Note: the PDK is modified. The flow below ran on ASAP7 with modified .lib files, in which the cells' delays, pin capacitances and power were randomly rescaled. The results are therefore not those of the original ASAP7. The other PDK files (.lef, .gds, wire RC) are unchanged.

--- config.mk ---
export PLATFORM = asap7
export DESIGN_NAME = mips_multicycle_ctrl_flat
export DESIGN_NICKNAME = d
export VERILOG_FILES = /design/src/rtl/mips_multicycle_ctrl_if.sv /design/src/rtl/mips_multicycle_ctrl.sv /design/src/flat_wrapper.sv
export SDC_FILE = /design/constraint.sdc
export NUM_CORES = 1
export LEC_CHECK = 0
export ABC_AREA = 1
export ABC_CLOCK_PERIOD_IN_PS = 160
export BC_NLDM_LIB_FILES = /design/modified/asap7sc7p5t_AO_RVT_FF_nldm_211120.lib /design/modified/asap7sc7p5t_INVBUF_RVT_FF_nldm_220122.lib /design/modified/asap7sc7p5t_OA_RVT_FF_nldm_211120.lib /design/modified/asap7sc7p5t_SIMPLE_RVT_FF_nldm_211120.lib /design/modified/asap7sc7p5t_SEQ_RVT_FF_nldm_220123.lib
export BUFFER_PORTS_ARGS = -buffer_cell BUFx2_ASAP7_75t_R
export CAP_MARGIN = 20
export CORE_MARGIN = 1
export CORE_UTILIZATION = 51
export CORNER = BC
export CTS_BUF_LIST = BUFx2_ASAP7_75t_R BUFx4_ASAP7_75t_R BUFx8_ASAP7_75t_R
export DETAILED_ROUTE_END_ITERATION = 12
export GPL_TIMING_DRIVEN = 0
export PLACE_DENSITY = 0.79
export SLEW_MARGIN = 20
export SYNTH_ARGS = -nofsm -noshare
export SYNTH_HDL_FRONTEND = slang
export SYNTH_SLANG_ARGS = --single-unit
--- constraint.sdc ---
# times in ps, capacitances in fF
create_clock -name clk -period 160 [get_ports clk]
set_clock_uncertainty 10 [all_clocks]
set_input_delay 0 -clock clk [delete_from_list [all_inputs] [get_ports clk]]
set_output_delay 0 -clock clk [all_outputs]
set_load 2 [all_outputs]
--- src/rtl/mips_multicycle_ctrl_if.sv ---
// Control/status bundle between the multicycle MIPS controller and its datapath/memory.
// master = controller side, slave = datapath side.
interface mips_multicycle_ctrl_if;
    logic [5:0] Op;
    logic [5:0] Funct;
    logic       Zero;
    logic       mem_ready;
    logic       mem_req;
    logic       MemWrite;
    logic       IRWrite;
    logic       PCEn;
    logic       RegWrite;
    logic       IorD;
    logic       MemtoReg;
    logic       RegDst;
    logic       ALUSrcA;
    logic [1:0] ALUSrcB;
    logic [1:0] ALUOp;
    logic [1:0] PCSrc;
    logic       ExtOp;
    logic       illegal_op;
    logic       bus_err;
    logic [3:0] state;

    modport master (
        input  Op, Funct, Zero, mem_ready,
        output mem_req, MemWrite, IRWrite, PCEn, RegWrite, IorD, MemtoReg, RegDst,
               ALUSrcA, ALUSrcB, ALUOp, PCSrc, ExtOp, illegal_op, bus_err, state
    );

    modport slave (
        output Op, Funct, Zero, mem_ready,
        input  mem_req, MemWrite, IRWrite, PCEn, RegWrite, IorD, MemtoReg, RegDst,
               ALUSrcA, ALUSrcB, ALUOp, PCSrc, ExtOp, illegal_op, bus_err, state
    );
endinterface

--- src/rtl/mips_multicycle_ctrl.sv ---
// Main control FSM for the multicycle MIPS datapath, with a memory ready handshake
// and a per-access timeout that aborts to FETCH with a bus_err pulse.
module mips_multicycle_ctrl #(
    parameter int MEM_TIMEOUT = 255,
    parameter int CNT_W       = 8     // 2**CNT_W must exceed MEM_TIMEOUT
) (
    input  logic                   clk,
    input  logic                   rst,
    mips_multicycle_ctrl_if.master bus
);
    typedef enum logic [3:0] {
        S_FETCH  = 4'd0,
        S_DECODE = 4'd1,
        S_MEMADR = 4'd2,
        S_MEMRD  = 4'd3,
        S_MEMWB  = 4'd4,
        S_MEMWR  = 4'd5,
        S_REX    = 4'd6,
        S_ALUWB  = 4'd7,
        S_BREX   = 4'd8,
        S_IMMEX  = 4'd9,
        S_IMMWB  = 4'd10,
        S_JEX    = 4'd11
    } state_t;

    localparam logic [5:0] OP_R    = 6'b000000;
    localparam logic [5:0] OP_J    = 6'b000010;
    localparam logic [5:0] OP_BEQ  = 6'b000100;
    localparam logic [5:0] OP_BNE  = 6'b000101;
    localparam logic [5:0] OP_ADDI = 6'b001000;
    localparam logic [5:0] OP_ANDI = 6'b001100;
    localparam logic [5:0] OP_ORI  = 6'b001101;
    localparam logic [5:0] OP_LW   = 6'b100011;
    localparam logic [5:0] OP_SW   = 6'b101011;

    localparam logic [CNT_W-1:0] TO_LAST = CNT_W'(MEM_TIMEOUT - 1);

    state_t           state_reg, state_next, cur_state;
    logic [CNT_W-1:0] cnt_reg, cnt_next;
    logic             mem_wait, timeout;
    logic             pc_write, branch, branch_ne;
    logic             unused_funct;

    // Funct is decoded downstream from ALUOp; the FSM never looks at it.
    assign unused_funct = ^bus.Funct;

    // Waiting cycle in a memory state; the last allowed waiting cycle aborts the access.
    assign mem_wait = ((state_reg == S_FETCH) || (state_reg == S_MEMRD) || (state_reg == S_MEMWR))
                      && !bus.mem_ready;
    assign timeout  = mem_wait && (cnt_reg == TO_LAST);

    always_ff @(posedge clk) begin
        if (rst) begin
            state_reg <= S_FETCH;
            cnt_reg   <= '0;
        end else begin
            state_reg <= state_next;
            cnt_reg   <= cnt_next;
        end
    end

    always_comb begin
        state_next = state_reg;
        cnt_next   = cnt_reg;
        case (state_reg)
            S_FETCH:  if (bus.mem_ready) state_next = S_DECODE;
            S_DECODE: begin
                case (bus.Op)
                    OP_LW, OP_SW:              state_next = S_MEMADR;
                    OP_R:                      state_next = S_REX;
                    OP_BEQ, OP_BNE:            state_next = S_BREX;
                    OP_ADDI, OP_ANDI, OP_ORI:  state_next = S_IMMEX;
                    OP_J:                      state_next = S_JEX;
                    default:                   state_next = S_FETCH;
                endcase
            end
            S_MEMADR: state_next = (bus.Op == OP_SW) ? S_MEMWR : S_MEMRD;
            S_MEMRD:  begin
                if (bus.mem_ready)  state_next = S_MEMWB;
                else if (timeout)   state_next = S_FETCH;
            end
            S_MEMWR:  if (bus.mem_ready || timeout) state_next = S_FETCH;
            S_REX:    state_next = S_ALUWB;
            S_BREX:   state_next = S_FETCH;
            S_IMMEX:  state_next = S_IMMWB;
            S_JEX:    state_next = S_FETCH;
            default:  state_next = S_FETCH;
        endcase
        // A timed-out fetch stays in FETCH but must still restart its count.
        if ((state_next != state_reg) || timeout)
            cnt_next = '0;
        else if (mem_wait)
            cnt_next = cnt_reg + CNT_W'(1);
    end

    always_comb begin
        cur_state      = rst ? S_FETCH : state_reg;
        pc_write       = 1'b0;
        branch         = 1'b0;
        branch_ne      = 1'b0;
        bus.mem_req    = 1'b0;
        bus.MemWrite   = 1'b0;
        bus.IRWrite    = 1'b0;
        bus.RegWrite   = 1'b0;
        bus.IorD       = 1'b0;
        bus.MemtoReg   = 1'b0;
        bus.RegDst     = 1'b0;
        bus.ALUSrcA    = 1'b0;
        bus.ALUSrcB    = 2'b00;
        bus.ALUOp      = 2'b00;
        bus.PCSrc      = 2'b00;
        bus.ExtOp      = 1'b0;
        bus.illegal_op = 1'b0;
        bus.bus_err    = 1'b0;
        case (cur_state)
            S_FETCH: begin
                bus.mem_req = 1'b1;
                bus.ALUSrcB = 2'b01;
                bus.IRWrite = bus.mem_ready;
                pc_write    = bus.mem_ready;
                bus.bus_err = timeout;
            end
            S_DECODE: begin
                bus.ALUSrcB    = 2'b11;
                bus.ExtOp      = 1'b1;
                bus.illegal_op = (state_next == S_FETCH);
            end
            S_MEMADR: begin
                bus.ALUSrcA = 1'b1;
                bus.ALUSrcB = 2'b10;
                bus.ExtOp   = 1'b1;
            end
            S_MEMRD: begin
                bus.mem_req = 1'b1;
                bus.IorD    = 1'b1;
                bus.bus_err = timeout;
            end
            S_MEMWB: begin
                bus.RegWrite = 1'b1;
                bus.MemtoReg = 1'b1;
            end
            S_MEMWR: begin
                bus.mem_req  = 1'b1;
                bus.IorD     = 1'b1;
                bus.MemWrite = bus.mem_ready;
                bus.bus_err  = timeout;
            end
            S_REX: begin
                bus.ALUSrcA = 1'b1;
                bus.ALUOp   = 2'b10;
            end
            S_ALUWB: begin
                bus.RegWrite = 1'b1;
                bus.RegDst   = 1'b1;
            end
            S_BREX: begin
                bus.ALUSrcA = 1'b1;
                bus.ALUOp   = 2'b01;
                bus.PCSrc   = 2'b01;
                branch      = 1'b1;
                branch_ne   = bus.Op[0];
            end
            S_IMMEX: begin
                bus.ALUSrcA = 1'b1;
                bus.ALUSrcB = 2'b10;
                bus.ExtOp   = (bus.Op == OP_ADDI);
                bus.ALUOp   = (bus.Op == OP_ADDI) ? 2'b00 : 2'b11;
            end
            S_IMMWB: begin
                bus.RegWrite = 1'b1;
                bus.ExtOp    = (bus.Op == OP_ADDI);
            end
            S_JEX: begin
                bus.PCSrc = 2'b10;
                pc_write  = 1'b1;
            end
            default: ;
        endcase
        // Reset overrides every strobe; cur_state already shows FETCH values.
        if (rst) begin
            bus.mem_req    = 1'b0;
            bus.MemWrite   = 1'b0;
            bus.IRWrite    = 1'b0;
            bus.RegWrite   = 1'b0;
            bus.illegal_op = 1'b0;
            bus.bus_err    = 1'b0;
            pc_write       = 1'b0;
        end
        bus.PCEn  = pc_write | (branch & (bus.Zero ^ branch_ne));
        bus.state = cur_state;
    end
endmodule

--- src/flat_wrapper.sv ---
// flat-port wrapper written by rule: the top's interface ports become plain ports
module mips_multicycle_ctrl_flat 
#(
    parameter int MEM_TIMEOUT = 255,
    parameter int CNT_W       = 8                                        
)
  (clk, rst, bus_Op, bus_Funct, bus_Zero, bus_mem_ready, bus_mem_req, bus_MemWrite, bus_IRWrite, bus_PCEn, bus_RegWrite, bus_IorD, bus_MemtoReg, bus_RegDst, bus_ALUSrcA, bus_ALUSrcB, bus_ALUOp, bus_PCSrc, bus_ExtOp, bus_illegal_op, bus_bus_err, bus_state);
  mips_multicycle_ctrl_if bus_i ();
  input  logic clk;
  input  logic rst;
  input wire logic [$bits(bus_i.Op)-1:0] bus_Op;
  input wire logic [$bits(bus_i.Funct)-1:0] bus_Funct;
  input wire logic [$bits(bus_i.Zero)-1:0] bus_Zero;
  input wire logic [$bits(bus_i.mem_ready)-1:0] bus_mem_ready;
  output wire logic [$bits(bus_i.mem_req)-1:0] bus_mem_req;
  output wire logic [$bits(bus_i.MemWrite)-1:0] bus_MemWrite;
  output wire logic [$bits(bus_i.IRWrite)-1:0] bus_IRWrite;
  output wire logic [$bits(bus_i.PCEn)-1:0] bus_PCEn;
  output wire logic [$bits(bus_i.RegWrite)-1:0] bus_RegWrite;
  output wire logic [$bits(bus_i.IorD)-1:0] bus_IorD;
  output wire logic [$bits(bus_i.MemtoReg)-1:0] bus_MemtoReg;
  output wire logic [$bits(bus_i.RegDst)-1:0] bus_RegDst;
  output wire logic [$bits(bus_i.ALUSrcA)-1:0] bus_ALUSrcA;
  output wire logic [$bits(bus_i.ALUSrcB)-1:0] bus_ALUSrcB;
  output wire logic [$bits(bus_i.ALUOp)-1:0] bus_ALUOp;
  output wire logic [$bits(bus_i.PCSrc)-1:0] bus_PCSrc;
  output wire logic [$bits(bus_i.ExtOp)-1:0] bus_ExtOp;
  output wire logic [$bits(bus_i.illegal_op)-1:0] bus_illegal_op;
  output wire logic [$bits(bus_i.bus_err)-1:0] bus_bus_err;
  output wire logic [$bits(bus_i.state)-1:0] bus_state;
  assign bus_i.Op = bus_Op;
  assign bus_i.Funct = bus_Funct;
  assign bus_i.Zero = bus_Zero;
  assign bus_i.mem_ready = bus_mem_ready;
  assign bus_mem_req = bus_i.mem_req;
  assign bus_MemWrite = bus_i.MemWrite;
  assign bus_IRWrite = bus_i.IRWrite;
  assign bus_PCEn = bus_i.PCEn;
  assign bus_RegWrite = bus_i.RegWrite;
  assign bus_IorD = bus_i.IorD;
  assign bus_MemtoReg = bus_i.MemtoReg;
  assign bus_RegDst = bus_i.RegDst;
  assign bus_ALUSrcA = bus_i.ALUSrcA;
  assign bus_ALUSrcB = bus_i.ALUSrcB;
  assign bus_ALUOp = bus_i.ALUOp;
  assign bus_PCSrc = bus_i.PCSrc;
  assign bus_ExtOp = bus_i.ExtOp;
  assign bus_illegal_op = bus_i.illegal_op;
  assign bus_bus_err = bus_i.bus_err;
  assign bus_state = bus_i.state;
  mips_multicycle_ctrl #(.MEM_TIMEOUT(MEM_TIMEOUT), .CNT_W(CNT_W)) u_core (.clk(clk), .rst(rst), .bus(bus_i));
endmodule
--- asap7_excerpts/config.mk ---
# Excerpt of asap7/config.mk
# The design's config.mk overrides what is set with ?=.
export DONT_USE_CELLS          = *x1p*_ASAP7* *xp*_ASAP7*
export DONT_USE_CELLS          += SDF* ICG*
export MIN_ROUTING_LAYER       ?= M2
export MIN_CLK_ROUTING_LAYER   ?= M4
export MAX_ROUTING_LAYER       ?= M7
--- asap7_excerpts/tech.lef ---
# Excerpt of asap7/lef/asap7_tech_1x_201209.lef
LAYER M2
  TYPE ROUTING ;
  DIRECTION HORIZONTAL ;
  WIDTH 0.018 ;
  PITCH 0.045 0.036 ;
END M2
LAYER M3
  TYPE ROUTING ;
  DIRECTION VERTICAL ;
  PITCH 0.036 ;
  WIDTH 0.018 ;
END M3
LAYER M4
  TYPE ROUTING ;
  DIRECTION HORIZONTAL ;
  PITCH 0.048 ;
  WIDTH 0.024 ;
END M4
LAYER M5
  TYPE ROUTING ;
  DIRECTION VERTICAL ;
  PITCH 0.048 ;
  WIDTH 0.024 ;
END M5
LAYER M6
  TYPE ROUTING ;
  DIRECTION HORIZONTAL ;
  PITCH 0.064 ;
  WIDTH 0.032 ;
END M6
LAYER M7
  TYPE ROUTING ;
  DIRECTION VERTICAL ;
  PITCH 0.064 ;
  WIDTH 0.032 ;
  TYPE ROUTING ;
  DIRECTION VERTICAL ;
END M7
# Excerpt of asap7/lef/asap7sc7p5t_28_R_1x_220121a.lef
SITE asap7sc7p5t
  CLASS CORE ;
  SIZE 0.054 BY 0.270 ;
END asap7sc7p5t
--- asap7_excerpts/setRC.tcl ---
# Excerpt of asap7/setRC.tcl
# Resistance in kohm and capacitance in fF, per um of wire. Final timing uses extracted values instead.
set_layer_rc -layer M2 -resistance 4.62311E-02 -capacitance 1.84542E-01
set_layer_rc -layer M3 -resistance 3.63251E-02 -capacitance 1.53955E-01
set_layer_rc -layer M4 -resistance 2.03083E-02 -capacitance 1.89434E-01
set_layer_rc -layer M5 -resistance 1.93005E-02 -capacitance 1.71593E-01
set_layer_rc -layer M6 -resistance 1.18619E-02 -capacitance 1.76146E-01
set_layer_rc -layer M7 -resistance 1.25311E-02 -capacitance 1.47030E-01
set_wire_rc -signal -resistance 3.23151E-02 -capacitance 1.73323E-01
set_wire_rc -clock -resistance 5.13971E-02 -capacitance 1.44549E-01
--- asap7_excerpts/modified/cells.lib ---
/* modified .lib (not the original values) */
/* An excerpt, not the whole library; the values are the modified ones that the flow read. It holds,
   for a selection of cell families, the type with the most total area after synthesis of the first
   run. Some cells of the worst setup path after synthesis of the first run are included. Delay
   tables are given for some arcs of that path, cut to the rows and columns near its slews and
   loads. Further tables are examples, with their first few index points only. Units and nominal
   conditions, the same in each file, are given once. Other cells, attributes and tables are
   omitted. */
/* /design/modified/asap7sc7p5t_AO_RVT_FF_nldm_211120.lib (modified) */
library (asap7sc7p5t_AO_RVT_FF_nldm_211120) {
  delay_model : table_lookup;
  capacitive_load_unit (1,ff);
  leakage_power_unit : "1pW";
  time_unit : "1ps";
  voltage_unit : "1V";
  input_threshold_pct_fall : 50;
  input_threshold_pct_rise : 50;
  nom_voltage : 0.77;
  output_threshold_pct_fall : 50;
  output_threshold_pct_rise : 50;
  slew_lower_threshold_pct_fall : 10;
  slew_lower_threshold_pct_rise : 10;
  slew_upper_threshold_pct_fall : 90;
  slew_upper_threshold_pct_rise : 90;
  lu_table_template (delay_template_7x7_x1) {
    variable_1 : input_net_transition;
    variable_2 : total_output_net_capacitance;
  }
  power_lut_template (power_template_7x7_x1) {
    variable_1 : input_transition_time;
    variable_2 : total_output_net_capacitance;
  }
  cell (AOI21x1_ASAP7_75t_R) {
    area : 0.11664;
    leakage_power () {
      value : 89.6798;
    }
    pin (Y) {
      direction : output;
      function : "(!A1 * !B) + (!A2 * !B)";
      max_capacitance : 23.04;
      timing () {
        related_pin : "A2";
        timing_sense : negative_unate;
        timing_type : combinational;
        cell_rise (delay_template_7x7_x1) {
          index_1 ("10, 20");
          index_2 ("5.76, 11.52, 23.04");
          values ( \
            "18.4184, 30.8722, 55.6391", \
            "20.5216, 32.9572, 57.7113" \
          );
        }
      }
      internal_power () {
        related_pin : "B";
        when : "(!A1 * !A2)";
        rise_power (power_template_7x7_x1) {
          index_1 ("5, 10");
          index_2 ("0.36, 0.72");
          values ( \
            "0.354032, 0.359244", \
            "0.348074, 0.350966" \
          );
        }
      }
    }
    pin (A1) {
      direction : input;
      capacitance : 0.979434;
    }
    pin (A2) {
      direction : input;
      capacitance : 0.860918;
    }
    pin (B) {
      direction : input;
      capacitance : 0.98088;
    }
  }
}
/* /design/modified/asap7sc7p5t_INVBUF_RVT_FF_nldm_220122.lib (modified) */
library (asap7sc7p5t_INVBUF_RVT_FF_nldm_211120) {
  lu_table_template (delay_template_7x7_x1) {
    variable_1 : input_net_transition;
    variable_2 : total_output_net_capacitance;
  }
  cell (BUFx4_ASAP7_75t_R) {
    area : 0.10206;
    pin (Y) {
      direction : output;
      function : "A";
      max_capacitance : 184.32;
      timing () {
        related_pin : "A";
        timing_sense : positive_unate;
        timing_type : combinational;
        cell_fall (delay_template_7x7_x1) {
          index_1 ("5, 10");
          index_2 ("2.88, 5.76, 11.52, 23.04");
          values ( \
            "15.9157, 18.0704, 21.6477, 27.8664", \
            "17.1804, 19.3746, 22.9648, 29.1934" \
          );
        }
      }
    }
    pin (A) {
      direction : input;
      capacitance : 0.494671;
    }
  }
  cell (BUFx6f_ASAP7_75t_R) {
    area : 0.1458;
    leakage_power () {
      value : 409.66;
    }
    pin (Y) {
      direction : output;
      function : "A";
      max_capacitance : 184.32;
    }
    pin (A) {
      direction : input;
      capacitance : 1.13319;
    }
  }
  cell (INVx1_ASAP7_75t_R) {
    area : 0.04374;
    leakage_power () {
      value : 47.6197;
    }
    pin (Y) {
      direction : output;
      function : "!A";
      max_capacitance : 46.08;
    }
    pin (A) {
      direction : input;
      capacitance : 0.60167;
    }
  }
  cell (INVx8_ASAP7_75t_R) {
    area : 0.1458;
    pin (Y) {
      direction : output;
      function : "!A";
      max_capacitance : 368.64;
      timing () {
        related_pin : "A";
        timing_sense : negative_unate;
        timing_type : combinational;
        cell_rise (delay_template_7x7_x1) {
          index_1 ("5, 10");
          index_2 ("5.76, 11.52");
          values ( \
            "4.22438, 5.8463", \
            "5.34885, 7.18058" \
          );
        }
      }
    }
    pin (A) {
      direction : input;
      capacitance : 4.50682;
    }
  }
}
/* /design/modified/asap7sc7p5t_OA_RVT_FF_nldm_211120.lib (modified) */
library (asap7sc7p5t_OA_RVT_FF_nldm_211120) {
  lu_table_template (delay_template_7x7_x1) {
    variable_1 : input_net_transition;
    variable_2 : total_output_net_capacitance;
  }
  cell (OA21x2_ASAP7_75t_R) {
    area : 0.10206;
    leakage_power () {
      value : 163.382;
    }
    pin (Y) {
      direction : output;
      function : "(A1 * B) + (A2 * B)";
      max_capacitance : 92.16;
      timing () {
        related_pin : "A1";
        timing_sense : positive_unate;
        timing_type : combinational;
        cell_rise (delay_template_7x7_x1) {
          index_1 ("5, 10");
          index_2 ("1.44, 2.88, 5.76");
          values ( \
            "20.9875, 24.3833, 30.1999", \
            "22.9486, 26.3452, 32.1573" \
          );
        }
      }
    }
    pin (A1) {
      direction : input;
      capacitance : 0.469951;
    }
    pin (A2) {
      direction : input;
      capacitance : 0.492852;
    }
    pin (B) {
      direction : input;
      capacitance : 0.483604;
    }
  }
}
/* /design/modified/asap7sc7p5t_SIMPLE_RVT_FF_nldm_211120.lib (modified) */
library (asap7sc7p5t_SIMPLE_RVT_FF_nldm_250407) {
  lu_table_template (delay_template_7x7) {
    variable_1 : input_net_transition;
    variable_2 : total_output_net_capacitance;
  }
  power_lut_template (power_template_7x7) {
    variable_1 : input_transition_time;
    variable_2 : total_output_net_capacitance;
  }
  cell (AND3x1_ASAP7_75t_R) {
    area : 0.08748;
    cell_leakage_power : 72.2202;
    leakage_power () {
      value : 72.2202;
    }
    pin (Y) {
      direction : output;
      function : "(A * B * C)";
      max_capacitance : 46.08;
      timing () {
        related_pin : "A";
        timing_sense : positive_unate;
        timing_type : combinational;
        cell_rise (delay_template_7x7) {
          index_1 ("5, 10");
          index_2 ("0.72, 1.44, 2.88");
          values ( \
            "17.3172, 20.1316, 24.9375", \
            "18.6977, 21.4965, 26.295" \
          );
        }
      }
    }
    pin (A) {
      direction : input;
      capacitance : 0.601056;
    }
    pin (B) {
      direction : input;
      capacitance : 0.563451;
    }
    pin (C) {
      direction : input;
      capacitance : 0.593784;
    }
  }
  cell (NAND2x1_ASAP7_75t_R) {
    area : 0.08748;
    cell_leakage_power : 119.757;
    leakage_power () {
      value : 119.757;
    }
    pin (Y) {
      direction : output;
      function : "(!A) + (!B)";
      max_capacitance : 46.08;
      timing () {
        related_pin : "B";
        timing_sense : negative_unate;
        timing_type : combinational;
        cell_fall (delay_template_7x7) {
          index_1 ("5, 10, 20");
          index_2 ("1.44, 2.88, 5.76");
          values ( \
            "8.79082, 12.7238, 20.4833", \
            "10.7023, 14.7183, 22.4968", \
            "13.245, 18.3857, 26.5671" \
          );
        }
      }
    }
    pin (A) {
      direction : input;
      capacitance : 0.830815;
    }
    pin (B) {
      direction : input;
      capacitance : 0.832023;
    }
  }
  cell (NOR2x1_ASAP7_75t_R) {
    area : 0.08748;
    cell_leakage_power : 53.2126;
    leakage_power () {
      value : 53.2126;
    }
    pin (Y) {
      direction : output;
      function : "(!A * !B)";
      max_capacitance : 46.08;
      internal_power () {
        related_pin : "B";
        rise_power (power_template_7x7) {
          index_1 ("5, 10, 20");
          index_2 ("0.72, 1.44");
          values ( \
            "0.425427, 0.435259", \
            "0.414496, 0.42265", \
            "0.412565, 0.416702" \
          );
        }
      }
    }
    pin (A) {
      direction : input;
      capacitance : 0.806186;
    }
    pin (B) {
      direction : input;
      capacitance : 0.817101;
    }
  }
  cell (NOR2x2_ASAP7_75t_R) {
    area : 0.1458;
    pin (Y) {
      direction : output;
      function : "(!A * !B)";
      max_capacitance : 92.16;
      timing () {
        related_pin : "B";
        timing_sense : negative_unate;
        timing_type : combinational;
        cell_rise (delay_template_7x7) {
          index_1 ("10, 20");
          index_2 ("1.44, 2.88");
          values ( \
            "8.4528, 10.8248", \
            "10.461, 13.6031" \
          );
        }
      }
    }
    pin (A) {
      direction : input;
      capacitance : 1.56015;
    }
    pin (B) {
      direction : input;
      capacitance : 1.64767;
    }
  }
  cell (OR4x1_ASAP7_75t_R) {
    area : 0.10206;
    cell_leakage_power : 63.5098;
    leakage_power () {
      value : 63.5098;
    }
    pin (Y) {
      direction : output;
      function : "(A) + (B) + (C) + (D)";
      max_capacitance : 46.08;
    }
    pin (A) {
      direction : input;
      capacitance : 0.610945;
    }
    pin (B) {
      direction : input;
      capacitance : 0.57069;
    }
    pin (C) {
      direction : input;
      capacitance : 0.569471;
    }
    pin (D) {
      direction : input;
      capacitance : 0.586312;
    }
  }
  cell (OR5x1_ASAP7_75t_R) {
    area : 0.11664;
    pin (Y) {
      direction : output;
      function : "(A) + (B) + (C) + (D) + (E)";
      max_capacitance : 46.08;
      timing () {
        related_pin : "B";
        timing_sense : positive_unate;
        timing_type : combinational;
        cell_fall (delay_template_7x7) {
          index_1 ("10, 20");
          index_2 ("0.72, 1.44");
          values ( \
            "22.2888, 24.7616", \
            "23.9036, 26.3785" \
          );
        }
      }
    }
    pin (A) {
      direction : input;
      capacitance : 0.527626;
    }
    pin (B) {
      direction : input;
      capacitance : 0.485905;
    }
    pin (C) {
      direction : input;
      capacitance : 0.484041;
    }
    pin (D) {
      direction : input;
      capacitance : 0.484418;
    }
    pin (E) {
      direction : input;
      capacitance : 0.522334;
    }
  }
  cell (XOR2x2_ASAP7_75t_R) {
    area : 0.16038;
    cell_leakage_power : 140.371;
    leakage_power () {
      value : 140.371;
    }
    pin (Y) {
      direction : output;
      function : "(A * !B) + (!A * B)";
      max_capacitance : 92.16;
      timing () {
        related_pin : "A";
        timing_sense : non_unate;
        timing_type : combinational;
        cell_rise (delay_template_7x7) {
          index_1 ("5, 10");
          index_2 ("1.44, 2.88, 5.76");
          values ( \
            "20.6544, 22.966, 26.901", \
            "21.9664, 24.2817, 28.2159" \
          );
        }
      }
    }
    pin (A) {
      direction : input;
      capacitance : 0.975909;
    }
    pin (B) {
      direction : input;
      capacitance : 1.06011;
    }
  }
}
/* /design/modified/asap7sc7p5t_SEQ_RVT_FF_nldm_220123.lib (modified) */
library (asap7sc7p5t_SEQ_RVT_FF_nldm_220123) {
  lu_table_template (delay_template_7x7) {
    variable_1 : input_net_transition;
    variable_2 : total_output_net_capacitance;
  }
  power_lut_template (passive_power_template_7x1) {
    variable_1 : input_transition_time;
  }
  cell (DFFHQNx1_ASAP7_75t_R) {
    area : 0.2916;
    leakage_power () {
      value : 162.754;
    }
    pin (QN) {
      direction : output;
      function : "IQN";
      max_capacitance : 46.08;
      timing () {
        related_pin : "CLK";
        timing_sense : non_unate;
        timing_type : rising_edge;
        cell_fall (delay_template_7x7) {
          index_1 ("5, 10, 20");
          index_2 ("0.72, 1.44, 2.88");
          values ( \
            "26.099, 28.9891, 33.6681", \
            "27.3343, 30.2269, 34.907", \
            "29.5334, 32.4268, 37.102" \
          );
        }
      }
    }
    pin (CLK) {
      direction : input;
      capacitance : 0.485469;
      internal_power () {
        when : "(!D * !QN)";
        fall_power (passive_power_template_7x1) {
          index_1 ("5, 10, 20");
          values ( \
            "0.664244, 0.658882, 0.65411" \
          );
        }
      }
    }
    pin (D) {
      direction : input;
      capacitance : 0.577855;
    }
    ff (IQN,IQNN) {
      clocked_on : "CLK";
      next_state : "!D";
    }
  }
}
Results with the modified .lib:
**Word level (Yosys, flattened, before mapping)**

Cells that the tools add are included.

- Flip-flop bits (word level): 12
- Input bits: 16
- Output and inout port bits: 22
- Logic and storage cells: 88

- Add/subtract/negate cells: 1
- Equal/unequal tests: 27
- Muxes and demuxes: 33
- Bitwise operators: 3
- Reduce and logical (&&, ||, !) cells: 22

Operator list:

| operator | number |
|---|---|
| $pmux W4 S7 | 1 |
| $eq A4 B3 Y1 const B | 6 |
| $eq A4 B4 Y1 const B | 5 |
| $mux W4 | 5 |
| $pmux W4 S5 | 1 |
| $mux W1 | 19 |
| $eq A6 B4 Y1 const B | 3 |
| $eq A4 B2 Y1 const B | 4 |
| $reduce_or A2 Y1 | 7 |
| $eq A6 B3 Y1 const B | 2 |
| $eq A6 B6 Y1 const B | 2 |
| $logic_not A4 Y1 | 3 |
| $pmux W2 S3 | 2 |
| $reduce_or A3 Y1 | 3 |
| $add A8 B1 Y8 const B | 1 |
| $eq A4 B1 Y1 const B | 2 |
| $eq A8 B8 Y1 const B | 1 |
| $eq A6 B2 Y1 const B | 1 |
| $logic_not A6 Y1 | 1 |
| $logic_or A1 B1 Y1 | 4 |
| $ne A4 B4 Y1 | 1 |
| $pmux W1 S2 | 2 |
| $pmux W2 S2 | 1 |
| $reduce_or A4 Y1 | 1 |
| 7 further kinds | 8 |

**Logic depth before layout (Yosys ltp)**

Gate-level depths: netlist of the first run.

- Depth after elaboration: 11
- Depth in mapped cells: 14
- Mapped depth without buffers: 13

**Worst setup path before layout of the first run**

OpenSTA, ideal clock, no wires.

- Kind: register to register
- From: register u_core.state_reg[1]
- To: register u_core.cnt_reg[3]
- Library setup time: 12.1 ps
- Arrival time: 155.4 ps
- Required time: 137.9 ps
- Slack: -17.5 ps
- Cell stages (with the launch flop): 11
- Buffers on the path: 2
- Period minus slack after synthesis: 177.5 ps
- Cells stage by stage: DFFHQNx1 > BUFx12f > INVx8 > NAND2x1 > NOR2x2 > AOI21x1 > AOI21x1 > INVx2 > BUFx4 > OR5x1 > AOI211x1

- Cells in the longest elaborated chain, start to end: 11
- Elaborated cells between the ends (all ways): 20
- Classes of those cells: eq/ne: 7; mux: 5; reduce/logical: 8

Ends and longest elaborated chain:

| item | line | text |
|---|---|---|
| start: declaration | mips_multicycle_ctrl.sv:38 | `state_t state_reg, state_next, cur_state;` |
| start signal: assignment | mips_multicycle_ctrl.sv:57 | `state_reg <= state_next;` |
| $eq A4 B2 Y1 / $logic_not A4 Y1 (equally long branches) | mips_multicycle_ctrl.sv:48, mips_multicycle_ctrl.sv:65 |  |
| $logic_or A1 B1 Y1 (2 in a row) | mips_multicycle_ctrl.sv:48 | `assign mem_wait = ((state_reg == S_FETCH) \|\| (state_reg == S_MEMRD) \|\| (state_reg == S_MEMWR))` |
| $logic_and A1 B1 Y1 | mips_multicycle_ctrl.sv:49 | `&& !bus.mem_ready;` |
| $logic_and A1 B1 Y1 | mips_multicycle_ctrl.sv:50 | `assign timeout = mem_wait && (cnt_reg == TO_LAST);` |
| $mux W4 / $logic_or A1 B1 Y1 (equally long branches) | mips_multicycle_ctrl.sv:80, mips_multicycle_ctrl.sv:82 |  |
| $mux W4, on equally long branches | mips_multicycle_ctrl.sv:79, mips_multicycle_ctrl.sv:82 |  |
| $pmux W4 S7 | mips_multicycle_ctrl.sv:65 | `case (state_reg)` |
| $ne A4 B4 Y1 | mips_multicycle_ctrl.sv:90 | `if ((state_next != state_reg) \|\| timeout)` |
| $logic_or A1 B1 Y1 | mips_multicycle_ctrl.sv:90 |  |
| $reduce_or A2 Y1 (no source line) | -- |  |
| end signal: assignment | mips_multicycle_ctrl.sv:58 | `cnt_reg <= cnt_next;` |
| end: declaration | mips_multicycle_ctrl.sv:39 | `logic [CNT_W-1:0] cnt_reg, cnt_next;` |

Several ways; a longest one is shown, not always the timed one.
A chain may end at the register's enable or synchronous reset.

**Worst setup path in the final report of the first run**

- From: register u_core.state_reg[0]
- To: output port bus_illegal_op

- Cells in the longest elaborated chain, start to end: 11
- Elaborated cells between the ends (all ways): 22
- Classes of those cells: eq/ne: 7; mux: 8; reduce/logical: 7

Ends and longest elaborated chain:

| item | line | text |
|---|---|---|
| $eq A4 B2 Y1 / $logic_not A4 Y1 (equally long branches) | mips_multicycle_ctrl.sv:48, mips_multicycle_ctrl.sv:65 |  |
| $logic_or A1 B1 Y1 (2 in a row) | mips_multicycle_ctrl.sv:48 |  |
| $logic_and A1 B1 Y1 | mips_multicycle_ctrl.sv:49 |  |
| $logic_and A1 B1 Y1 | mips_multicycle_ctrl.sv:50 |  |
| $mux W4 / $logic_or A1 B1 Y1 (equally long branches) | mips_multicycle_ctrl.sv:80, mips_multicycle_ctrl.sv:82 |  |
| $mux W4, on equally long branches | mips_multicycle_ctrl.sv:79, mips_multicycle_ctrl.sv:82 |  |
| $pmux W4 S7 | mips_multicycle_ctrl.sv:65 |  |
| $logic_not A4 Y1 | mips_multicycle_ctrl.sv:126 | `bus.illegal_op = (state_next == S_FETCH);` |
| $mux W1 (*) | mips_multicycle_ctrl.sv:115 | `case (cur_state)` |
| $mux W1 (*) | mips_multicycle_ctrl.sv:180 | `if (rst) begin` |
| end: declaration | flat_wrapper.sv:28 | `output wire logic [$bits(bus_i.illegal_op)-1:0] bus_illegal_op;` |

Every way passes the cells marked *; elsewhere a longest branch is shown, timed or not.

**Use of the excerpt's cells after synthesis of the first run**

Cells by type:

| library cell | number | total area (µm²) |
|---|---|---|
| DFFHQNx1 | 12 | 3.499 |
| NOR2x1 | 31 | 2.712 |
| AOI21x1 | 19 | 2.216 |
| NAND2x1 | 21 | 1.837 |
| INVx1 | 39 | 1.706 |
| OR4x1 | 10 | 1.021 |
| AND3x1 | 10 | 0.875 |
| XOR2x2 | 4 | 0.642 |
| BUFx6f | 4 | 0.583 |
| OR5x1 | 4 | 0.467 |
| NOR2x2 | 2 | 0.292 |
| OA21x2 | 2 | 0.204 |
| INVx8 | 1 | 0.146 |
| BUFx4 | 1 | 0.102 |
| types not in the excerpt (19) | 53 | 6.153 |
| total | 213 | 22.453 |

**Cell delays on the worst setup path before layout of the first run**

OpenSTA, ideal clock, no wires.

- Kind: register to register
- Launch clock arrival: 0.0 ps

Arc by arc:

| library cell | arc | edge in and out | slew at the input (ps) | load capacitance (fF) | cell delay (ps) | output arrival (ps) |
|---|---|---|---|---|---|---|
| DFFHQNx1 | CLK -> QN | rise -> fall | 0.0 | 2.21 | 30.2 | 30.2 |
| BUFx12f | A -> Y | fall -> fall | 17.2 | 9.49 | 14.4 | 44.7 |
| INVx8 | A -> Y | fall -> rise | 7.2 | 5.78 | 4.7 | 49.4 |
| NAND2x1 | B -> Y | rise -> fall | 5.6 | 1.64 | 9.6 | 59.0 |
| NOR2x2 | B -> Y | fall -> rise | 13.6 | 2.44 | 11.0 | 70.0 |
| AOI21x1 | B -> Y | rise -> fall | 14.2 | 1.68 | 8.1 | 78.1 |
| AOI21x1 | A2 -> Y | fall -> rise | 13.7 | 5.82 | 19.3 | 97.4 |
| INVx2 | A -> Y | rise -> fall | 33.0 | 1.71 | 7.1 | 104.5 |
| BUFx4 | A -> Y | fall -> fall | 8.8 | 6.97 | 19.8 | 124.3 |
| OR5x1 | B -> Y | fall -> fall | 12.1 | 0.72 | 22.6 | 146.9 |
| AOI211x1 | A1 -> Y | fall -> rise | 8.9 | 0.58 | 8.4 | 155.4 |

- Arrival time: 155.4 ps
- Required time: 137.9 ps
- Slack: -17.5 ps

Results with the modified .lib:
==> results of run 1 <==
-- metal layers --
metal  up-vias  GRT usage [%]  wire length (um)
M1         844              -                 -
M2        1101           19.0               193
M3         139           16.9               267
M4          27           2.18                52
M5           0           1.94                17
M6           0              0                 0
M7           -              0                 0
-- final cells by class --
class                   count  area [sq um]  share of cell area [%]
well taps                  48          1.40                    4.47
plain buffers               8          1.12                    3.58
flip-flops and latches     12          3.51                    11.2
clock buffers               4         0.394                    1.26
repair buffers             70          6.34                    20.2
multi-input cells         146          16.2                    51.8
inverters                  46          2.32                    7.40
-- stage by stage --
stage | instance area (sq um) | worst slack, ps | hold slack (ps) | std cells | TNS, ps
floorplan | 22.6 | -12.8 | 0.586 | 213 | -104
global placement | 26.2 | -24.2 | 16.9 | 291 | -225
detailed placement | 26.2 | -25.9 | 16.7 | 291 | -247
CTS | 29.5 | -39.3 | 0.138 | 322 | -310
global route | 31.3 | -47.8 | 3.60 | 334 | -538
finish | 31.3 | -43.1 | 3.00 | 334 | -436
-- where the power goes --
part	total, mW	switching [mW]	leakage [nW]	internal (mW)
Sequential	0.106	0.000656	2.18	0.105
Combinational	0.113	0.0567	29.5	0.0561
Clock	0.0974	0.0379	0.444	0.0596
-- critical path: stages (launching register included) --
cell	delay, ps
DFFHQNx1	31
BUFx6f	13
INVx5	5
NAND2x2	13
NOR2x2	11
INVx1	6
AOI21x1	9
INVx1	6
NOR2x1	9
OR3x1	20
NOR2x1	10
AND3x1	20
BUFx3	12
-- timing repair --
item / in CTS / in global routing
gates cloned: 1 / 0
hold buffers: 4 / 0
setup buffers: 23 / 13
pin swaps: 18 / 19
endpoints found under the hold margin: 4 / 0
resized for setup: 22 / 18
setup endpoints to repair: 21 / 25
-- layout by cell type (no fill, tap or decap) --
cell	n
XOR2x2	4
BUFx2	25
INVx3	2
OR2x2	5
AOI21x1	19
OR3x1	4
INVx5	1
AND4x1	2
NAND2x2	4
INVx2	3
AND5x1	1
BUFx3	41
AOI211x1	8
NOR2x1	24
AND3x1	9
AND2x4	2
BUFx6f	14
OA21x2	2
AND2x2	4
DFFHQNx1	11
BUFx8	1
OR4x2	4
INVx1	38
AOI22x1	2
AND4x2	2
AO21x1	5
AND3x4	1
DFFHQNx2	1
NOR2x2	9
INVx8	1
OR4x1	10
AO31x2	2
INVx4	1
OR5x1	4
NAND2x1	19
BUFx12	1
-- logic make-up (layout without fill, tap and decap cells) --
kind of cell	count (synthesis)	in the layout	share of synthesized area, %
XOR/XNOR	4	4	2.86
flip-flops	12	12	15.6
buffers and inverters	55	128	15.5
AO/OA/AOI/OAI	38	38	22.3
AND/OR/NAND/NOR	104	104	43.8
-- path summary, 6_finish.rpt --
| kind | start | endpoint | slack (ps) | depth (start not counted) |
|---|---|---|---|---|
| min reg2reg | u_core.cnt_reg[6]$_SDFFE_PP0P_ | u_core.cnt_reg[7]$_SDFFE_PP0P_ | 35 | 2 |
| min | bus_Op[1] | u_core.state_reg[3]$_SDFF_PP0_ | 3 | 5 |
| max | u_core.state_reg[0]$_SDFF_PP0_ | bus_illegal_op | -43 | 12 |
| max reg2reg | u_core.state_reg[1]$_SDFF_PP0_ | u_core.cnt_reg[7]$_SDFFE_PP0P_ | -28 | 11 |
==> results.json, run 1 <==
{
  "status": "finished with violations",
  "violations": "setup timing",
  "drc": 0,
  "area_delta_synth_final_pct": 39.5,
  "grt.overflow.total": 0,
  "fin_nets": 303,
  "io_pins": 38,
  "fillers": 200,
  "first_global_vias": 1895,
  "hold_viol": 0,
  "cp.arrival_ps": 193,
  "grt_max_degree": 11,
  "insertion_delay_ps": 25,
  "path_class": "flop to primary output",
  "slew_violations": 0,
  "maxCapViolCount": 0,
  "irDropWorstVdd_uv": 4030,
  "diodes": 0,
  "dr.pass1.iters": 3,
  "largest_reg_flops": 8,
  "ys.flop_type": "DFFHQNx1",
  "drt-wirelength-per-cell_um": 1.59,
  "clockBufferDepth": 2,
  "hp-class": "input port to flop",
  "cts_buffers": 3,
  "drive_gt1_share_pct": 45.5,
  "clock_sinks": 12,
  "die_w_um": 8.64,
  "die-area_sq_um": 74.6,
  "post_drt_via_cell_ratio": 6.32,
  "initial_core_util_pct": 52.6,
  "synth_area_sq_um": 22.5,
  "die_y_um": 8.64,
  "grt_pass1_wl_um": 827,
  "avgSynthCellArea_sq_um": 0.105,
  "worstMarginPinSlew_ps": 36.8,
  "dpl.hpwl_um": 357,
  "drt_iter0_markers": 33,
  "setup_violations": 23,
  "rows": 24,
  "place_congestion": 0.489,
  "cts_tree": "done",
  "power.leakage_nw": 32.1,
  "wl_um": 531,
  "h-tree-depth": 1,
  "ant_nets": 0,
  "vias": 2111,
  "synth_area_leaders": "DFFHQNx1 (16%), NOR2x1 (12%), AOI21x1 (9.9%), NAND2x1 (8.2%), INVx1 (7.6%)",
  "ys_ff_latch": 12,
  "synth_cells": 213,
  "critPathRequiredTime_ps": 150,
  "max_freq_ghz": 4.92,
  "root_buffer": "BUFx2",
  "port_buffers": 30,
  "ys_async_sr_fraction_pct": 0,
  "utilization_pct": 73.4,
  "ys_warn_count": 1,
  "yosysSeqAreaShare_pct": 15.6,
  "relSlewSlack_pct": 88.5,
  "crit_path_start_kind": "flop",
  "coreArea_sq_um": 42.7,
  "synth.distinct_cells": 33,
  "gr-usage-all-layers_pct": 8.32,
  "yosysMostFrequentCell": "INVx1",
  "p_per_area_mw_per_mm2": 10100,
  "yosysTopAreaCell": "DFFHQNx1",
  "timing.final.ws_setup_ps": -43.1,
  "fin_crit_ps": 203,
  "crit_path_end_kind": "primary output",
  "ys_top_cells_by_count": "INVx1 (39), NOR2x1 (31), NAND2x1 (21), AOI21x1 (19), DFFHQNx1 (12)",
  "rsz0062_at_grt": "true",
  "clk_transition_reported_paths_ps": 14,
  "yosysTopAreaCellShare_pct": 15.6,
  "fin_crit_sh_pct": 127,
  "syn_nets": 229,
  "finalPower_uw": 316,
  "cp_max_fo": 6
}
(Power assumes the default switching activity.)
==> run 2: changes to the inputs <==
SKIP_LAST_GASP = 1   (was default)
SLEW_MARGIN = default   (was 20)
Results with the modified .lib:
==> run 2 against run 1 <==
  * The flow still finishes with violations (setup timing)
  * Register-to-register slack about the same
  * Wire length is 0.19% higher
  * Critical path type unchanged
  * Die area did not move
  * Utilization down 0.24 points
  * Critical path depth unchanged
  * Largest power group unchanged
  * Combinational power is essentially flat
  * Sequential power about the same
  * Sequential share of layout area hardly changed
==> results.json, run 2 (synthesized netlist as in run 1, its figures left out) <==
{
  "slew_violations": 0,
  "min-delay-start": "bus_Op[1]",
  "dr.pass1.iters": 2,
  "share_comb_of_total_power_pct": 35.5,
  "ant_nets": 0,
  "crit_path_end_kind": "primary output",
  "grt_use_m3_pct": 16.9,
  "wl_m3_um": 266,
  "p_per_area_mw_per_mm2": 10000,
  "die-area_sq_um": 74.6,
  "fin_crit_sh_pct": 127,
  "clock_sinks": 12,
  "finalPower_uw": 314,
  "fin_nets": 303,
  "hold_depth": 5,
  "irDropWorstVdd_uv": 3990,
  "gr-max-usage-layer": "M2",
  "drc": 0,
  "diodes": 0,
  "clk_transition_reported_paths_ps": 14,
  "first_global_vias": 1895,
  "rsz0062_at_grt": "true",
  "holdPathEnd": "u_core.state_reg[3]$_SDFF_PP0_",
  "final_cell_mix": "BUFx3 (39), INVx1 (38), BUFx2 (28)",
  "rows": 24,
  "status": "finished with violations",
  "cts_tree": "done",
  "insertion_delay_ps": 25,
  "worstMarginPinSlew_ps": 36.6,
  "r2r_end": "u_core.cnt_reg[7]$_SDFFE_PP0P_",
  "route.m4.wl_um": 59,
  "grt_max_degree": 11,
  "max_freq_ghz": 4.94,
  "initial_core_util_pct": 52.6,
  "p_clk_share_pct": 30.8,
  "cp_max_fo": 6,
  "grt.overflow.total": 0,
  "gr-usage-all-layers_pct": 8.32,
  "crit_path_start_kind": "flop",
  "fin_crit_ps": 203,
  "reg2regPathDepth": 11,
  "dpl.hpwl_um": 357,
  "gr-usage-m2_pct": 19.0,
  "rrSetupSlack_ps": -28,
  "h-tree-depth": 1,
  "m4_usage_pct": 2.07,
  "place_congestion": 0.489,
  "drt-wirelength-per-cell_um": 1.59,
  "setup_violations": 23,
  "die_w_um": 8.64,
  "finalSetupTns_ps": -432,
  "timing.final.ws_setup_ps": -42.6,
  "grt_pass1_wl_um": 827,
  "clockBufferDepth": 2,
  "power_frac_seq_pct": 33.7,
  "fillers": 203,
  "cp.arrival_ps": 193,
  "utilization_pct": 73.2,
  "relSlewSlack_pct": 88.6,
  "p_sw_uw": 94.2,
  "hold_viol": 0,
  "post_drt_via_cell_ratio": 6.35,
  "violations": "setup timing",
  "drt_iter0_markers": 17,
  "final_common_cell": "BUFx3",
  "critPathRequiredTime_ps": 150,
  "largest_reg_flops": 8,
  "power.leakage_nw": 31.9,
  "coreArea_sq_um": 42.7,
  "area_delta_synth_final_pct": 39.1,
  "port_buffers": 30,
  "root_buffer": "BUFx2",
  "hp-class": "input port to flop",
  "path_class": "flop to primary output",
  "vias": 2122,
  "timing.rr.start": "u_core.state_reg[1]$_SDFF_PP0_",
  "drive_gt1_share_pct": 45.5,
  "drt-m2-wl_um": 189,
  "wl_um": 532,
  "swShare_pct": 30.0,
  "die_y_um": 8.64,
  "io_pins": 38,
  "intPower_uw": 220,
  "maxCapViolCount": 0,
  "cts_buffers": 3
}
[run 2: routing by layer]
layer  vias up  part of all wire (%)
M5           0                   3.0
M3         142                    50
M6           0                     0
M2        1111                    36
M7           -                     0
M1         844                     -
M4          25                    11
[run 2: power by group through the flow]
stage / registers, mW / logic (mW) / clock network [mW]
3_3_place_gp: 0.109 / 0.0839 / 0
5_1_grt: 0.106 / 0.115 / 0.102
6_report: 0.106 / 0.111 / 0.0966
4_1_cts: 0.106 / 0.104 / 0.0965
2_1_floorplan: 0.109 / 0.0647 / 0
3_5_place_dp: 0.109 / 0.0844 / 0
[run 2: layout make-up]
| type | instances | area, sq um | share of cell area (%) |
|---|---|---|---|
| Buffer | 8 | 1.12 | 3.59 |
| Clock buffer | 4 | 0.394 | 1.26 |
| Inverter | 46 | 2.32 | 7.42 |
| Multi-Input combinational cell | 146 | 16.2 | 52.0 |
| Sequential cell | 12 | 3.51 | 11.3 |
| Tap cell | 48 | 1.40 | 4.48 |
| Timing Repair Buffer | 70 | 6.24 | 20.0 |
[run 2: what timing repair did]
| item | in CTS | in global routing |
|---|---|---|
| hold buffers | 4 | 0 |
| setup buffers | 23 | 13 |
| setup endpoints to repair | 21 | 25 |
| endpoints found under the hold margin | 4 | 0 |
| pin swaps | 18 | 18 |
| gates resized for setup | 17 | 19 |
| cloned | 1 | 0 |
[run 2: critical path: stages (launching register included)]
cell and delay, ps:
DFFHQNx1 31, BUFx6f 13, INVx5 5, NAND2x2 13, NOR2x2 10, INVx1 6, AOI21x1 9, INVx1 6
NOR2x1 9, OR3x1 20, NOR2x1 10, AND3x1 20, BUFx3 12
[run 2: how the worst max path moves through the flow]
stage,startpoint,endpoint,slack (ps),cells after the start
2_1_floorplan,u_core.state_reg[1]$_SDFF_PP0_,u_core.cnt_reg[0]$_SDFFE_PP0P_,-13,10
5_1_grt,u_core.state_reg[1]$_SDFF_PP0_,bus_illegal_op,-48,12
4_1_cts,u_core.state_reg[3]$_SDFF_PP0_,bus_illegal_op,-39,11
3_3_place_gp,u_core.state_reg[1]$_SDFF_PP0_,u_core.cnt_reg[3]$_SDFFE_PP0P_,-24,12
3_5_place_dp,u_core.state_reg[1]$_SDFF_PP0_,u_core.cnt_reg[3]$_SDFFE_PP0P_,-26,12
6_report,u_core.state_reg[0]$_SDFF_PP0_,bus_illegal_op,-43,12
[run 2: per-stage QoR]
step	hold WS, ps	instance area [sq um]	worst slack (ps)	cells
finish	1.49	31.2	-42.6	334
global route	1.50	31.2	-48.1	334
CTS	0.138	29.4	-39.3	322
detailed placement	16.7	26.2	-25.9	291
global placement	16.9	26.2	-24.2	291
floorplan	0.586	22.6	-12.8	213
==> run 3: changes to the inputs <==
--- a/config.mk
+++ b/config.mk
@@ -12,3 +12,3 @@
 export CAP_MARGIN = 20
-export CORE_MARGIN = 1
+export CORE_MARGIN = 1.5
 export CORE_UTILIZATION = 51
--- a/constraint.sdc
+++ b/constraint.sdc
@@ -5,2 +5,2 @@
 set_output_delay 0 -clock clk [all_outputs]
-set_load 2 [all_outputs]
+set_load 10 [all_outputs]
Results with the modified .lib:
==> run 3 against run 2 <==
  * The flow still finishes with violations (setup timing)
  * Global-route usage is 1.1 points lower
  * Maximum frequency is 3.1% lower
  * Register-to-register slack worse by 11 ps
  * Hold slack better by 3.4 ps
  * Critical path depth is 1 lower
  * Clock power rose by 0.5%
  * Sequential share of layout area shrank 0.70 points
  * Critical path type unchanged
==> results.json, run 3 (synthesized netlist as in run 1, its figures left out) <==
{
  "status": "finished with violations",
  "violations": "setup timing",
  "irDropWorstVdd_uv": 2860,
  "stdcell_count": 343,
  "slew_violations": 0,
  "dr.pass1.iters": 2,
  "area_delta_synth_final_pct": 48.4,
  "grt.overflow.total": 0,
  "worstPathCellList": "BUFx6f -> INVx5 -> NOR2x1 -> INVx1 -> NOR2x1 -> AOI21x1 -> INVx1 -> OR3x1 -> NOR2x1 -> AND3x4 -> BUFx6f",
  "path_common_cell": "NOR2x1",
  "fin_crit_ps": 209,
  "crit_path_end_kind": "primary output",
  "fin_nets": 312,
  "die_y_um": 9.64,
  "p_per_area_mw_per_mm2": 10100,
  "multi_input_area_sq_um": 16.6,
  "die_w_um": 9.64,
  "drt-wirelength-per-cell_um": 1.87,
  "fin_crit_sh_pct": 131,
  "drive_gt1_share_pct": 49.2,
  "insertion_delay_ps": 25,
  "cp_max_fo": 6,
  "largest_reg_flops": 8,
  "hold_viol": 0,
  "clock_sinks": 12,
  "gr-usage-all-layers_pct": 7.22,
  "coreArea_sq_um": 42.7,
  "path_class": "flop to primary output",
  "post_drt_via_cell_ratio": 6.65,
  "drt_iter0_markers": 32,
  "clockBufferDepth": 2,
  "maxCapViolCount": 0,
  "root_buffer": "BUFx2",
  "cts_tree": "done",
  "ant_nets": 0,
  "slowest_stage": "DFFHQNx1",
  "max_stage_delay_ps": 30,
  "vias": 2281,
  "rsz0062_at_grt": "true",
  "worstMarginPinSlew_ps": 37.1,
  "final_cell_mix": "BUFx3 (40), INVx1 (37), BUFx6f (26)",
  "finalPower_uw": 337,
  "first_global_vias": 1904,
  "clk_transition_reported_paths_ps": 15,
  "grt_max_degree": 11,
  "io_pins": 38,
  "fillers": 174,
  "regArea_sq_um": 3.51,
  "critPathRequiredTime_ps": 150,
  "hp-class": "input port to flop",
  "crit_path_start_kind": "flop",
  "dp_slack_ps": -33.0,
  "rows": 24,
  "hold_depth": 4,
  "power.leakage_nw": 36.9,
  "cts_buffers": 3,
  "timing.final.ws_setup_ps": -49.0,
  "place_congestion": 0.494,
  "final_common_cell": "BUFx3",
  "relSlewSlack_pct": 88.4,
  "cp.arrival_ps": 199,
  "grt_pass1_wl_um": 851,
  "setup_violations": 25,
  "dpl.hpwl_um": 375,
  "dpl.cell_count": 291,
  "max_freq_ghz": 4.78,
  "diodes": 0,
  "reg2regPathDepth": 15,
  "wl_um": 643,
  "drc": 0,
  "initial_core_util_pct": 52.6,
  "port_buffers": 30,
  "h-tree-depth": 1,
  "die-area_sq_um": 92.8
}
## run 3: cell types whose count changed in the layout (fill, tap and decap cells not counted), moves of 4 or more
cell / delta
BUFx6f: +13
AND3x1: -5
BUFx2: -7
AND3x4: +4
## run 3: timing repair
item                                    CTS  global route
pin swaps                                20            15
setup buffers                            28            19
resized for setup                        49            18
hold buffers                              2             0
endpoints found under the hold margin     4             0
endpoints found under the setup margin   23            26
## run 3: layout make-up
class,instances,share of cell area (%)
buffer,8,3.28
clock buffer,4,1.18
inverter,46,7.09
multi-input combinational,146,49.8
sequential,12,10.5
tap,48,4.20
timing repair buffer,79,23.9
## run 3: metrics by stage
step                hold WS [ps]  setup TNS, ps  utilization [%]  area (sq um)
finish                      4.89           -666             78.0          33.3
global route                5.35           -759             78.0          33.3
CTS                        0.668           -423             72.1          30.8
detailed placement          19.3           -270             62.1          26.5
global placement            19.5           -271             62.1          26.5
floorplan                   3.98           -143                -          22.9
## run 3: metal layers
metal	vias to the layer above	wire length, um	global-route usage [%]
M7	-	0	0
M6	0	0	0
M5	0	29	2.20
M4	29	63	1.31
M3	188	335	15.0
M2	1202	213	16.2
M1	862	-	-
## run 3: power breakdown
group / internal, mW / switching, mW / leakage, nW
clock network: 0.0596 / 0.0375 / 0.444
logic: 0.0619 / 0.0724 / 34.2
registers: 0.105 / 0.000673 / 2.18
## run 3: final timing paths
| path | start | end | slack [ps] |
|---|---|---|---|
| max | u_core.state_reg[0]$_SDFF_PP0_ | bus_illegal_op | -49 |
| min | bus_mem_ready | u_core.state_reg[0]$_SDFF_PP0_ | 5 |
| max reg2reg | u_core.state_reg[0]$_SDFF_PP0_ | u_core.cnt_reg[7]$_SDFFE_PP0P_ | -39 |
| min reg2reg | u_core.cnt_reg[6]$_SDFFE_PP0P_ | u_core.cnt_reg[7]$_SDFFE_PP0P_ | 42 |
## run 3: worst max-delay path: cells and delay by family (launching register included)
kind                   cells  cell delay, ps
buffers and inverters      5              53
AO/OA/AOI/OAI              1               9
AND/OR/NAND/NOR            5              77
flip-flops                 1              30
